===== config.mk =====
export PLATFORM = ihp-sg13g2
export DESIGN_NAME = pipeline_hazard_ctrl
export DESIGN_NICKNAME = d
export VERILOG_FILES = /design/src/rtl/pipeline_hazard_ctrl.sv
export SDC_FILE = /design/constraint.sdc
export NUM_CORES = 1
export LEC_CHECK = 0
export BUFFER_PORTS_ARGS = -buffer_cell sg13g2_buf_2
export CAP_MARGIN = 20
export CORE_MARGIN = 25
export CORE_UTILIZATION = 51
export DETAILED_ROUTE_END_ITERATION = 10
export PLACE_DENSITY = 0.77
export SLEW_MARGIN = 5
export SYNTH_ARGS = -nofsm -noshare
export SYNTH_HDL_FRONTEND = slang
export SYNTH_SLANG_ARGS = --single-unit

===== constraint.sdc =====
create_clock -name clk -period 1.9 [get_ports clk]
set_input_delay 0.285 -clock clk [delete_from_list [all_inputs] [get_ports clk]]
set_output_delay 0.285 -clock clk [all_outputs]
set_load 0.05 [all_outputs]

===== src/rtl/pipeline_hazard_ctrl.sv =====
// Hazard controller for the 5-stage RV32 pipeline: EX operand forwarding,
// load-use stalls, branch flushes and multi-cycle EX sequencing.
module pipeline_hazard_ctrl #(
  parameter int CNT_W         = 16,
  parameter int MC_MAX_CYCLES = 32
) (
  input  logic             clk,
  input  logic             reset,
  input  logic [4:0]       Rs1D,
  input  logic [4:0]       Rs2D,
  input  logic [4:0]       Rs1E,
  input  logic [4:0]       Rs2E,
  input  logic [4:0]       RdE,
  input  logic [4:0]       RdM,
  input  logic [4:0]       RdW,
  input  logic             LoadE,
  input  logic             RegWriteM,
  input  logic             RegWriteW,
  input  logic             PCSrcE,
  input  logic             MultiCycleE,
  input  logic             MultiCycleDone,
  output logic [1:0]       ForwardAE,
  output logic [1:0]       ForwardBE,
  output logic             StallF,
  output logic             StallD,
  output logic             StallE,
  output logic             FlushD,
  output logic             FlushE,
  output logic             FlushM,
  output logic [CNT_W-1:0] StallCount,
  output logic [CNT_W-1:0] FlushCount,
  output logic             McTimeout
);

  localparam int BC_W = $clog2(MC_MAX_CYCLES + 1);

  typedef enum logic {RUN, MC_BUSY} state_t;

  state_t          state, state_nxt;
  logic [BC_W-1:0] busy_cnt, busy_cnt_nxt;
  logic            timeout_set;
  logic            lw_stall;

  // MEM result is newer than WB, so it takes priority; x0 is never forwarded.
  always_comb begin
    ForwardAE = 2'b00;
    ForwardBE = 2'b00;
    if (!reset) begin
      if (RegWriteM && RdM != 5'd0 && RdM == Rs1E)      ForwardAE = 2'b10;
      else if (RegWriteW && RdW != 5'd0 && RdW == Rs1E) ForwardAE = 2'b01;
      if (RegWriteM && RdM != 5'd0 && RdM == Rs2E)      ForwardBE = 2'b10;
      else if (RegWriteW && RdW != 5'd0 && RdW == Rs2E) ForwardBE = 2'b01;
    end
  end

  assign lw_stall = LoadE && (RdE != 5'd0) && (RdE == Rs1D || RdE == Rs2D);

  // NOTE: every signal gets a default before the case so no path leaves one
  // unassigned; a missing default here would infer a latch.
  always_comb begin
    state_nxt    = state;
    busy_cnt_nxt = busy_cnt;
    timeout_set  = 1'b0;
    StallF       = 1'b0;
    StallD       = 1'b0;
    StallE       = 1'b0;
    FlushD       = 1'b0;
    FlushE       = 1'b0;
    FlushM       = 1'b0;
    case (state)
      RUN: begin
        if (MultiCycleE && !MultiCycleDone) begin
          {StallF, StallD, StallE, FlushM} = 4'b1111;
          state_nxt    = MC_BUSY;
          busy_cnt_nxt = BC_W'(1);
        end else if (PCSrcE) begin
          // A taken branch squashes the ID instruction, so its load-use stall is moot.
          {FlushD, FlushE} = 2'b11;
        end else if (lw_stall) begin
          {StallF, StallD, FlushE} = 3'b111;
        end
      end
      MC_BUSY: begin
        if (MultiCycleDone) begin
          state_nxt = RUN;
        end else if (busy_cnt == BC_W'(MC_MAX_CYCLES)) begin
          timeout_set = 1'b1;
          state_nxt   = RUN;
        end else begin
          {StallF, StallD, StallE, FlushM} = 4'b1111;
          busy_cnt_nxt = busy_cnt + BC_W'(1);
        end
      end
      default: state_nxt = RUN;
    endcase
    // Outputs are Mealy, so reset must mask them combinationally, not just at the next edge.
    if (reset) begin
      {StallF, StallD, StallE, FlushD, FlushE, FlushM} = 6'b0;
      timeout_set = 1'b0;
    end
  end

  // NOTE: sequential state uses non-blocking assignments so every register
  // samples the pre-edge values regardless of statement order.
  always_ff @(posedge clk or posedge reset) begin
    if (reset) begin
      state      <= RUN;
      busy_cnt   <= '0;
      StallCount <= '0;
      FlushCount <= '0;
      McTimeout  <= 1'b0;
    end else begin
      state    <= state_nxt;
      busy_cnt <= busy_cnt_nxt;
      if (timeout_set)                   McTimeout  <= 1'b1;
      if (StallF && StallCount != '1)    StallCount <= StallCount + CNT_W'(1);
      if (FlushD && FlushCount != '1)    FlushCount <= FlushCount + CNT_W'(1);
    end
  end

endmodule


==> impl.org, run 1 <==
** Critical path
- STA classifies the critical path startpoint as a flip-flop.
- Crit path largest cell delay :: 0.24 ns
- Setup Crit Path Kind :: reg -> reg
- Element type at the critical path end :: flip-flop
- STA puts the critical path data required time at 2.00 ns.
- The largest individual stage delay along the critical path comes from the cell sg13g2_nand4_1.
- Critical path peak fanout :: 8
- Cells along the critical path :: nand4_1 -> nor4_2 -> and3_1 -> nand2_2 -> o21ai_1 -> buf_1 -> nor3_1 -> xor2_1
- Arrival time at the worst endpoint :: 1.75 ns

** Placed design
- At the placement stage, the worst setup path has a slack of 0.242 ns.
- DP Area :: 0.00488 sq mm
- The HPWL after detailed placement is 7280 um.
- Number of input and output port buffers inserted :: 85
- Weighted congestion reported at the end of routability-driven placement :: 0.550

** Synth
- Netlist cell types :: 26
- In this run the mean area of a mapped cell was 17.1 sq um.
- Cell type with the highest aggregate area in the netlist :: sg13g2_dfrbpq_1
- Post-Synthesis Cells :: 238
- Sequential cells were found to cover 48.1% of the synthesized design area.
- By area the synthesized netlist is led by sg13g2_dfrbpq_1 (48%), sg13g2_xor2_1 (13%), sg13g2_xnor2_1 (9.3%).
- Post-synthesis instance area :: 0.00408 sq mm
- Counting every net in the synthesized netlist gives 281.
- For this run, the number of Yosys warnings is 1.
- The share of synthesized area in the top cell type comes to 48.1%.
- Flop and latch count out of synthesis :: 40

** Detailed routing
- Drt first pass iters :: 4
- Final WL :: 8600 um
- The count of nets left with antenna violations once routing finished came out at 0.
- After detailed routing, the number of remaining DRC violations is 0.
- DRC violation total after the first TritonRoute iteration :: 128
- Average wire length per cell after detail routing :: 25.7 um
- Via/cell ratio :: 5.39
- Via total after detailed routing :: 1,804

** Timing
- Slew HR :: 89.0%
- For this run, the top clock speed supported by timing is 607 MHz.
- For the pin with the worst max-slew slack, the measured transition is 0.277 ns.
- Summed over all failing endpoints, the final setup total negative slack is 0 ns.
- PnR worst setup slack :: 0.253 ns
- Pins over their fanout limit :: 0
- Setup Viol. Count Final :: 0
- Worst clock skew :: 0.00517 ns
- The number of max-slew violations in the final report came to 0.
- After layout, the minimum clock period comes to 1.65 ns.
- Dividing the final minimum period by the clock period gives 86.7%.
- The total count of hold-check failures in the final report came to 0.
- Setup repair after global routing left no endpoint under its margin.

** Final layout
- Post-layout net count :: 380
- Number of diodes added for antenna fixing :: 0
- Fraction of final layout cells sized beyond drive strength 1 :: 29.6%
- Summing all non-filler instances in the final layout gives an area of 0.00501 sq mm.
- Relative to the synthesized area, the layout overhead comes to 22.8%.

** Global routing
- The via count of the first global-routing pass was 1,976.
- Global router's overall resource usage :: 6.19%
- Entering global routing, the biggest net connects 9 pins.
- Congestion Overflow GR :: 0
- The number of antenna violations at the first check in global routing is 0.
- Global-route wire length before repair :: 13,300 um

** Clock network
- Post-cts sizing count :: 0
- Clk root buf :: sg13g2_buf_4
- Number of buffers inserted by post-CTS setup repair :: 0
- In this run the number of H-tree levels came out at 3.
- Number of hold-repair buffers added at the cts stage :: 0
- CTS clock-pin slew for the worst setup and hold paths :: 0.04 ns
- Inserted Clock Buffers :: 9
- Max clock buf depth :: 2
- At the later pin of the worst-skew pair, clock insertion delay measures 0.23 ns.
- CTS tree :: built
- Clock tree synthesis found a total of 40 sinks.

** Floorplan
- Chip height :: 139 um
- Tap cell count :: 0
- Horizontal extent of the die :: 139 um
- 86 I/O pins were placed.
- After floorplanning, the core was sized to cover 0.00772 sq mm.
- The floorplan has 23 rows.
- The die covers 0.0194 sq mm.
- For this configuration, the core starts out at a cell density of 52.8%.

** Power
- The worst-case IR drop observed on VDD is 4.06 mV.
- Ratio of total power to cell area :: 457 mW/mm^2
- Summed over all cells, the static leakage comes to 194 nW.

** Run status
- Outcome :: completed

** Worst hold path
- Hold WC Path Type :: in -> reg

** Job
- Across the run, the number of max-cap violations was 0.
## stage by stage
step | power (mW) | hold WS [ns] | utilization, % | std cells
2_1_floorplan | 1.77 | 0.297 | - | 238
3_3_place_gp | 1.94 | 0.276 | 63.2 | 326
3_5_place_dp | 1.96 | 0.282 | 63.2 | 326
4_1_cts | 2.31 | 0.243 | 64.9 | 335
5_1_grt | 2.39 | 0.247 | 64.9 | 335
6_report | 2.29 | 0.255 | 64.9 | 335
## power breakdown
group	total (mW)	switching, mW	internal (mW)
registers	1.41	0.0967	1.32
logic	0.520	0.341	0.180
clock network	0.352	0.179	0.173
## worst paths after layout
| path | from | end | slack (ns) | cells after the start |
|---|---|---|---|---|
| setup / recovery | StallCount[0] | StallCount[8] | 0.25 | 8 |
| hold / removal | reset | McTimeout | 0.26 | 2 |
| setup reg to reg | StallCount[0] | StallCount[8] | 0.25 | 8 |
| hold reg to reg | McTimeout | McTimeout | 0.29 | 2 |
| max in group asynchronous | reset | FlushCount[2] | 0.88 | 5 |
| min in group asynchronous | reset | state | 0.55 | 3 |
## critical path: cells and delay by family (launching register included)
kind            cells  cell delay (ns)
compound gates      1             0.12
xor+xnor            1             0.11
buf+inv             1             0.24
flops               1             0.23
simple gates        5             0.83
## flip-flops by register name, indices dropped and copies added, names as in the netlist
name        count
StallCount     16
state           1
busy_cnt        6
FlushCount     16
McTimeout       1
## synth_stat cells
cell             count
sg13g2_nand2_1      15
sg13g2_or4_1         4
sg13g2_inv_1        13
sg13g2_nor4_1        6
sg13g2_and2_1        3
sg13g2_xor2_1       36
sg13g2_xnor2_1      26
sg13g2_a22oi_1       1
sg13g2_mux2_1        1
sg13g2_nor2b_1       4
sg13g2_nor3_1       12
sg13g2_buf_8         1
sg13g2_or2_1         2
sg13g2_and4_1        1
sg13g2_nand2_2       1
sg13g2_and3_1        3
sg13g2_nand3_1      17
sg13g2_nand2b_1      4
sg13g2_dfrbpq_1     40
sg13g2_a21oi_1       1
sg13g2_nor2_1       25
sg13g2_buf_1         3
sg13g2_o21ai_1       9
sg13g2_nor4_2        1
sg13g2_a21o_1        2
sg13g2_nand4_1       7
## layout by cell type, fill, tap and decap left out
| master | count |
|---|---|
| sg13g2_buf_2 | 85 |
| sg13g2_dfrbpq_1 | 40 |
| sg13g2_xor2_1 | 36 |
| sg13g2_xnor2_1 | 26 |
| sg13g2_nor2_1 | 25 |
| sg13g2_nand3_1 | 17 |
| sg13g2_nand2_1 | 15 |
| sg13g2_inv_1 | 12 |
| sg13g2_nor3_1 | 12 |
| sg13g2_o21ai_1 | 9 |
| sg13g2_buf_4 | 9 |
| sg13g2_nand4_1 | 7 |
| sg13g2_buf_1 | 7 |
| sg13g2_nor2b_1 | 4 |
| sg13g2_or4_1 | 4 |
| sg13g2_nand2b_1 | 4 |
| sg13g2_nor4_1 | 4 |
| sg13g2_and2_1 | 3 |
| sg13g2_nor4_2 | 3 |
| sg13g2_and3_1 | 3 |
| sg13g2_or2_1 | 2 |
| sg13g2_a21o_1 | 2 |
| sg13g2_a21oi_1 | 1 |
| sg13g2_a22oi_1 | 1 |
| sg13g2_nand2_2 | 1 |
| sg13g2_and4_1 | 1 |
| sg13g2_inv_2 | 1 |
| sg13g2_mux2_1 | 1 |
## per-layer routing
metal / global-route usage (%) / routed length (um)
Metal2: 16.2 / 4990
Metal3: 9.25 / 3490
Metal5: 0 / 0
Metal4: 0.0936 / 120
## cells by family after synthesis
family | synth area share (%)
and+or+nand+nor | 23.5
DFF | 48.1
muxes | 0.445
buffers and inverters | 2.85
AOI/OAI and AO/OA | 3.11
xor gates and xnor gates | 22.1
## layout make-up
class / count / area (sq um)
fillers: 405 / 2710
clock buffers: 9 / 131
repair buffers: 92 / 822
multi-input cells: 181 / 2020
inverters: 13 / 72.6
flip-flops and latches: 40 / 1960
No activity file was read; power rests on OpenSTA's default activity.
==> run 2, diff against run 1 <==
--- a/config.mk
+++ b/config.mk
@@ -11,6 +11,7 @@
 export CORE_UTILIZATION = 51
 export DETAILED_ROUTE_END_ITERATION = 10
 export PLACE_DENSITY = 0.77
+export RECOVER_POWER = 50
 export SLEW_MARGIN = 5
 export SYNTH_ARGS = -nofsm -noshare
 export SYNTH_HDL_FRONTEND = slang
==> impl.org, run 2 (synthesized netlist as in run 1, its figures left out) <==
** Run status
- The run finished with clean final reports.

** Placed design
- Post-place setup slack :: 0.242 ns (unchanged)
- The detailed-placement wirelength estimate came to 7280 um (unchanged).
- The global placement routability congestion is 0.550 (unchanged).
- DP Area :: 0.00488 sq mm (unchanged)
- The number of buffers added on ports was 85 (unchanged).

** Critical path
- Element type at the critical path end :: flip-flop
- The worst reg-to-reg path cell count came to 8 (unchanged).
- Arrival time at the worst endpoint :: 1.75 ns (about the same)
- The worst path buffer plus inverter count is 1 (unchanged).
- On the critical path the largest part of the delay comes from simple AND/OR/NAND/NOR gates.
- Internal reg-to-reg setup slack :: 0.26 ns (about the same)
- Critical path peak fanout :: 8 (unchanged)
- Cells along the critical path :: nand4_1 -> nor4_2 -> and3_1 -> nand2_2 -> o21ai_1 -> buf_1 -> nor3_1 -> xor2_1
- STA classifies the critical path startpoint as a flip-flop.
- Crit path largest cell delay :: 0.24 ns (about the same)
- Data required, critical path :: 2.00 ns (about the same)
- The endpoint identified for the worst register-to-register timing path is StallCount[8].
- The worst setup path is of the reg -> reg kind.
- Slowest stage cell on the critical path :: sg13g2_nand4_1
- Critical R2R Launch :: StallCount[0]

** Power
- Max VDD drop :: 3.85 mV (-5.1%)
- The standby leakage power is 195 nW (about the same).
- Design Power :: 2.27 mW (-0.81%)
- Ratio of total power to cell area :: 457 mW/mm^2 (about the same)

** Final layout
- The number of antenna repair diodes is 0 (unchanged).
- # fillers :: 412 (+1.7%)
- Cell area after layout :: 0.00496 sq mm (-0.91%)
- P&R area growth vs syn :: 21.7%
- The largest registers in the layout are FlushCount (16), StallCount (16), busy_cnt (6).
- Leaving out fill and tap cells, the most frequent cells in the layout are sg13g2_buf_2 (61), sg13g2_dfrbpq_1 (40), sg13g2_xor2_1 (36).
- The number of nets in the layout came to 380 (unchanged).
- Post-layout util :: 64.3% (-0.59 points)
- Most frequent standard cell in the layout excluding fill and tap cells :: sg13g2_buf_2
- Fraction of final layout cells sized beyond drive strength 1 :: 22.1% (-7.5 points)

** Global routing
- Global router's overall resource usage :: 6.19% (unchanged)
- The pin count of the biggest net entering global routing was 9 (unchanged).
- The via count of the first global-routing pass came to 1,976 (unchanged).
- Congestion Overflow GR :: 0 (unchanged)
- The first-pass GRT wire length came to 13,300 um (unchanged).
- The number of antenna violations at the first check in global routing is 0 (unchanged).

** Timing
- The headroom to the max-slew limit was 88.9% (about the same).
- The actual slew at the worst max-slew pin was 0.277 ns (+0.000755 ns).
- RSZ-0062 raised after global routing :: false
- Fin. max-slew vios :: 0 (unchanged)
- Worst clock skew :: 0.00490 ns (-0.000262 ns)
- Final Hold Violating Endpoints :: 0 (unchanged)
- The minimum setup slack in the final design is 0.256 ns (+0.00239 ns).
- The setup violation total in the final timing report is 0 (unchanged).
- Post-route minimum period :: 1.64 ns (-0.00239 ns)
- Max Freq :: 608 MHz (+0.15%)
- Pins over their fanout limit :: 0 (unchanged)
- The portion of the clock cycle consumed by the worst path in the final layout came to 86.5% (-0.13 points).
- Post-route setup TNS :: 0 ns (unchanged)

** Clock network
- Skew-Pair Late Insertion Delay :: 0.23 ns (about the same)
- TritonCTS built the clock tree.
- Inserted Clock Buffers :: 9 (unchanged)
- Number of hold-repair buffers added at the cts stage :: 0 (unchanged)
- CTS clock-pin slew for the worst setup and hold paths :: 0.04 ns (about the same)
- The maximum buffer depth of the clock tree is 2 (unchanged).
- Post-cts sizing count :: 0 (unchanged)
- Clock sink count :: 40 (unchanged)
- The depth of the CTS H-tree came to 3 (unchanged).
- The buffers inserted during post-CTS setup optimization was 0 (unchanged).
- The root buffer cell chosen for the clock tree is sg13g2_buf_4.

** Detailed routing
- The detailed-routed wire length on Metal4 was 146 um (+22%).
- The Metal3 wirelength from detailed routing came to 3500 um (+0.29%).
- The number of nets with antenna violations after routing came to 0 (unchanged).
- The number of iterations in the first detailed-routing pass is 4 (unchanged).
- Via/cell ratio :: 5.43 (+0.89%)
- The wire length reported by the detailed router was 8580 um (-0.23%).
- Via total after detailed routing :: 1,820 (+0.89%)
- The first-iteration detailed-routing DRC count is 130 (+1.6%).
- The remaining design rule violation count came to 0 (unchanged).
- The detailed-route wire length per cell was 25.6 um (-0.23%).
- DRT Metal2 WL :: 4940 um (-1.1%)

** Floorplan
- The starting density of the core is 52.8% (unchanged).
- Horizontal extent of the die :: 139 um (unchanged)
- The number of top-level design ports was 86 (unchanged).
- Chip height :: 139 um (unchanged)
- The tap cell instance count is 0 (unchanged).
- DIE AREA :: 0.0194 sq mm (unchanged)
- Core area :: 0.00772 sq mm (unchanged)
- Rows :: 23 (unchanged)

** Worst hold path
- In this run the worst hold path is classified as in -> reg.
- The number of stages on the worst hold path is 2 (unchanged).
- Worst hold endpoint :: McTimeout
- The startpoint identified for the worst hold timing path is reset.

** Job
- The max-capacitance violation count is 0 (unchanged).
## run 2: worst reg2reg max path, delay by kind of cell, from the launching register on
kind,cells,stage delay (ns)
flops,1,0.23
buf+inv,1,0.24
compound gates,1,0.12
simple gates,5,0.83
xor+xnor,1,0.11
## run 2: layout make-up
class	instances	area, sq um	share of cell area (%)
Multi-Input combinational cell	181	2020	40.8
Sequential cell	40	1960	39.5
Timing Repair Buffer	92	778	15.7
Clock buffer	9	131	2.63
Inverter	13	70.8	1.43
## run 2: worst max path at each step
stage | startpoint | to | slack (ns) | depth (start not counted)
finish | StallCount[0] | StallCount[8] | 0.26 | 8
global route | StallCount[0] | StallCount[8] | 0.11 | 8
CTS | StallCount[0] | StallCount[8] | 0.27 | 8
detailed placement | RdE[0] | StallCount[8] | 0.24 | 9
global placement | RdE[0] | StallCount[3] | 0.33 | 9
floorplan | MultiCycleE | StallF | 0.09 | 7
## run 2: per-stage QoR
stage / hold WS (ns) / cells
after floorplan: 0.297 / 238
after global placement: 0.276 / 326
after detailed placement: 0.282 / 326
after CTS: 0.243 / 335
after global routing: 0.290 / 335
final: 0.281 / 335
## run 2: power by group
group          total [mW]  internal [mW]  switching (mW)
combinational       0.504          0.163           0.341
clock               0.351          0.173           0.178
sequential           1.41           1.32          0.0958
## run 2: routing by layer
metal,vias up,share of wire [%],GRT usage [%]
Metal5,-,0,0
Metal4,0,1.7,0.0936
Metal3,20,41,9.25
Metal2,777,58,16.2
Metal1,1023,-,-
==> run 3, diff against run 2 <==
--- a/config.mk
+++ b/config.mk
@@ -5,12 +5,13 @@
 export SDC_FILE = /design/constraint.sdc
 export NUM_CORES = 1
 export LEC_CHECK = 0
+export ABC_AREA = 1
 export BUFFER_PORTS_ARGS = -buffer_cell sg13g2_buf_2
 export CAP_MARGIN = 20
 export CORE_MARGIN = 25
-export CORE_UTILIZATION = 51
+export CORE_UTILIZATION = 55
 export DETAILED_ROUTE_END_ITERATION = 10
-export PLACE_DENSITY = 0.77
+export PLACE_DENSITY = 0.8
 export RECOVER_POWER = 50
 export SLEW_MARGIN = 5
 export SYNTH_ARGS = -nofsm -noshare
==> constraint.sdc (replaced) <==
create_clock -name clk -period 2.1 [get_ports clk]
set_input_delay 0.315 -clock clk [delete_from_list [all_inputs] [get_ports clk]]
set_output_delay 0.315 -clock clk [all_outputs]
set_load 0.05 [all_outputs]
==> impl.org, run 3 <==
** Detailed routing
- The first-iteration detailed-routing DRC count was 131 (+0.77%).
- The number of iterations in the first detailed-routing pass was 4 (unchanged).
- The detailed-route wire length per cell was 23.2 um (-9.5%).
- Via/cell ratio :: 5.47 (+0.70%)
- The wire length reported by the detailed router is 9890 um (+15%).
- Remaining antenna violation count after routing :: 0 (unchanged)
- Via total after detailed routing :: 2,336 (+28%)
- The remaining design rule violation count was 0 (unchanged).

** Worst hold path
- Hold WC Path Type :: reg -> reg

** Placed design
- The cell total after placement is 416 (+28%).
- Number of input and output port buffers inserted :: 85 (unchanged)
- DP Area :: 0.00546 sq mm (+12%)
- The detailed-placement wirelength estimate was 8250 um (+13%).
- Post-place setup slack :: 0.144 ns (-0.0983 ns)
- The global placement routability congestion came to 0.569 (+3.5%).

** Final layout
- The number of nets in the layout is 472 (+24%).
- P&R area growth vs syn :: 19.6%
- The area of all placed cells without fillers was 0.00557 sq mm (+12%).
- Most frequent standard cell in the layout excluding fill and tap cells :: sg13g2_buf_2
- The largest registers in the layout are FlushCount (16), StallCount (16), busy_cnt (6).
- Number of diodes added for antenna fixing :: 0 (unchanged)
- Final Non-Filler Cells :: 427 (+27%)
- Top library cells by usage in the layout, fill and taps aside :: sg13g2_buf_2 (59), sg13g2_nand2_1 (55), sg13g2_buf_1 (43)
- The ratio of cells with drive above 1 in the final layout came to 23.0% (+0.86 points).
- The core occupancy in the finished layout came to 70.2% (+6.0 points).

** Floorplan
- Chip height :: 142 um (+1.9%)
- The die outline area was 0.0202 sq mm (+3.8%).
- Rows :: 23 (unchanged)
- The core area was 0.00793 sq mm (+2.7%).
- The die width is 142 um (+1.9%).
- Starting density of the core :: 58.7% (+5.9 points)
- I/O pin count :: 86 (unchanged)
- The tap cell instance count came to 0 (unchanged).

** Synth
- Leading cell types by total area after synthesis :: sg13g2_dfrbpq_1 (42%), sg13g2_nand2_1 (8.6%), sg13g2_xnor2_1 (7.5%)
- The number of warning messages in the yosys log was 1 (unchanged).
- Flop and latch count out of synthesis :: 40 (unchanged)
- The proportion of netlist area held by the largest area contributor was 42.1% (-6.0 points).
- Most common cell in the netlist :: sg13g2_nand2_1
- The biggest area contributor in the post-synthesis netlist is sg13g2_dfrbpq_1.
- Synth cell count leaders :: sg13g2_nand2_1 (55), sg13g2_dfrbpq_1 (40), sg13g2_nand3_1 (34)
- Post-Synthesis Cells :: 324 (+36%)
- Syn_area_per_cell :: 14.4 sq um (-16%)
- Post-synth top flop :: sg13g2_dfrbpq_1
- The summed instance area of the synthesized netlist was 0.00466 sq mm (+14%).
- The post-synthesis cell type count came to 26 (unchanged).
- Portion of the post-synthesis area used by sequential elements :: 42.1% (-6.0 points)
- The net count of the mapped netlist is 367 (+31%).

** Timing
- The total count of hold-check failures in the final report came to 0 (unchanged).
- Worst clock skew :: 0.00482 ns (-0.0000863 ns)
- Fin. max-slew vios :: 0 (unchanged)
- The number of max-fanout violations in the final report was 0 (unchanged).
- PnR worst setup slack :: 0.169 ns (-0.0867 ns)
- Slew HR :: 89.9% (+0.93 points)
- The sum of negative setup slack came to 0 ns (unchanged).
- Worst hold slack after final layout :: 0.301 ns (+0.0195 ns)
- The actual slew at the worst max-slew pin is 0.254 ns (-0.0232 ns).
- Max Freq :: 518 MHz (-15%)
- Post-route minimum period :: 1.93 ns (+0.287 ns)
- Share of the clock period used by the worst path :: 91.9% (+5.4 points)
- Setup Viol. Count Final :: 0 (unchanged)

** Critical path
- Critical path peak fanout :: 6 (-2)
- STA classifies the critical path startpoint as a flip-flop.
- The worst setup path is of the reg -> reg kind.
- The worst setup path is captured at a flip-flop.
- The critical path data required time came to 2.20 ns (+0.20 ns).
- Arrival time at the worst endpoint :: 2.04 ns (+0.29 ns)

** Clock network
- Inserted Clock Buffers :: 9 (unchanged)
- Count of H-tree levels built during CTS :: 3 (unchanged)
- CTS placed an instance of sg13g2_buf_4 at the clock tree root.
- CTS tree :: built
- Clock sink count :: 40 (unchanged)
- CTS clock-pin slew for the worst setup and hold paths :: 0.04 ns (about the same)
- Number of hold-repair buffers added at the cts stage :: 0 (unchanged)
- Max clock buf depth :: 2 (unchanged)
- Skew-Pair Late Insertion Delay :: 0.22 ns (about the same)

** Global routing
- Initial antenna violation count :: 0 (unchanged)
- The first-pass GRT wire length came to 15,300 um (+15%).
- Global router's overall resource usage :: 6.84% (+0.64 points)
- The pin count of the biggest net entering global routing came to 9 (unchanged).
- Vias in the first global route :: 2,408 (+22%)
- The global route total overflow is 0 (unchanged).

** Power
- The standby leakage power was 172 nW (-12%).
- Max VDD drop :: 3.06 mV (-21%)
- Ratio of total power to cell area :: 384 mW/mm^2 (-16%)
- The post-layout total power is 2.14 mW (-5.6%).

** Run status
- The flow ran to the end, and the final reports show no timing, DRC or antenna violations.

** Job
- The max-capacitance violation count was 0 (unchanged).
-- run 3: cell count changes in the layout (fill, tap and decap cells not counted), sizes merged, moves of 3 or more --
cell,before,now
nor3,12,15
nand3,17,34
nand2,16,72
o21ai,9,4
buf,101,113
a21oi,1,13
inv,13,31
or4,4,0
xor2,36,21
nor2b,4,14
-- run 3: cell families (layout without fill, tap and decap cells) --
| kind of cell | Yosys count | after routing | synth area share [%] |
|---|---|---|---|
| compound gates | 18 | 18 | 3.58 |
| xor+xnor | 45 | 45 | 14.0 |
| buf+inv | 41 | 144 | 5.92 |
| flops | 40 | 40 | 42.1 |
| simple gates | 180 | 180 | 34.4 |
-- run 3: path summary, 6_finish.rpt --
path	slack (ns)	to	startpoint	cells past startpoint
max in group asynchronous	0.92	StallCount[5]	reset	5
max reg2reg	0.17	FlushCount[0]	FlushCount[0]	12
min in group asynchronous	0.67	FlushCount[9]	reset	3
min reg2reg	0.30	FlushCount[2]	FlushCount[2]	2
max	0.17	FlushCount[0]	FlushCount[0]	12
min	0.30	FlushCount[2]	FlushCount[2]	2
-- run 3: critical path, cell delays in order, from the launching register on --
cell	delay, ns
sg13g2_dfrbpq_1	0.24
sg13g2_nand2_2	0.09
sg13g2_nor3_2	0.16
sg13g2_nand4_1	0.23
sg13g2_nor3_2	0.13
sg13g2_nand4_1	0.25
sg13g2_nor3_2	0.17
sg13g2_nand3_1	0.13
sg13g2_buf_4	0.11
sg13g2_nand2_2	0.05
sg13g2_buf_1	0.14
sg13g2_nand2_1	0.07
sg13g2_nand2_1	0.04
-- run 3: layer usage --
metal	routed length, um	track usage, %
Metal2	5450	17.3
Metal3	4320	10.7
Metal4	118	0.116
Metal5	0	0
-- run 3: what timing repair did --
item                                    CTS  global route
setup buffers                             0             2
endpoints found under the setup margin    0            15
resized for setup                         0             2
-- run 3: final cells by class --
type / count / area, sq um
multi-input cells: 243 / 2430
fillers: 410 / 2360
clock buffers: 9 / 131
flip-flops and latches: 40 / 1960
repair buffers: 104 / 876
inverters: 31 / 171
-- run 3: power by group --
| part | internal [mW] | switching (mW) |
|---|---|---|
| clock network | 0.157 | 0.164 |
| registers | 1.20 | 0.0821 |
| logic | 0.193 | 0.348 |
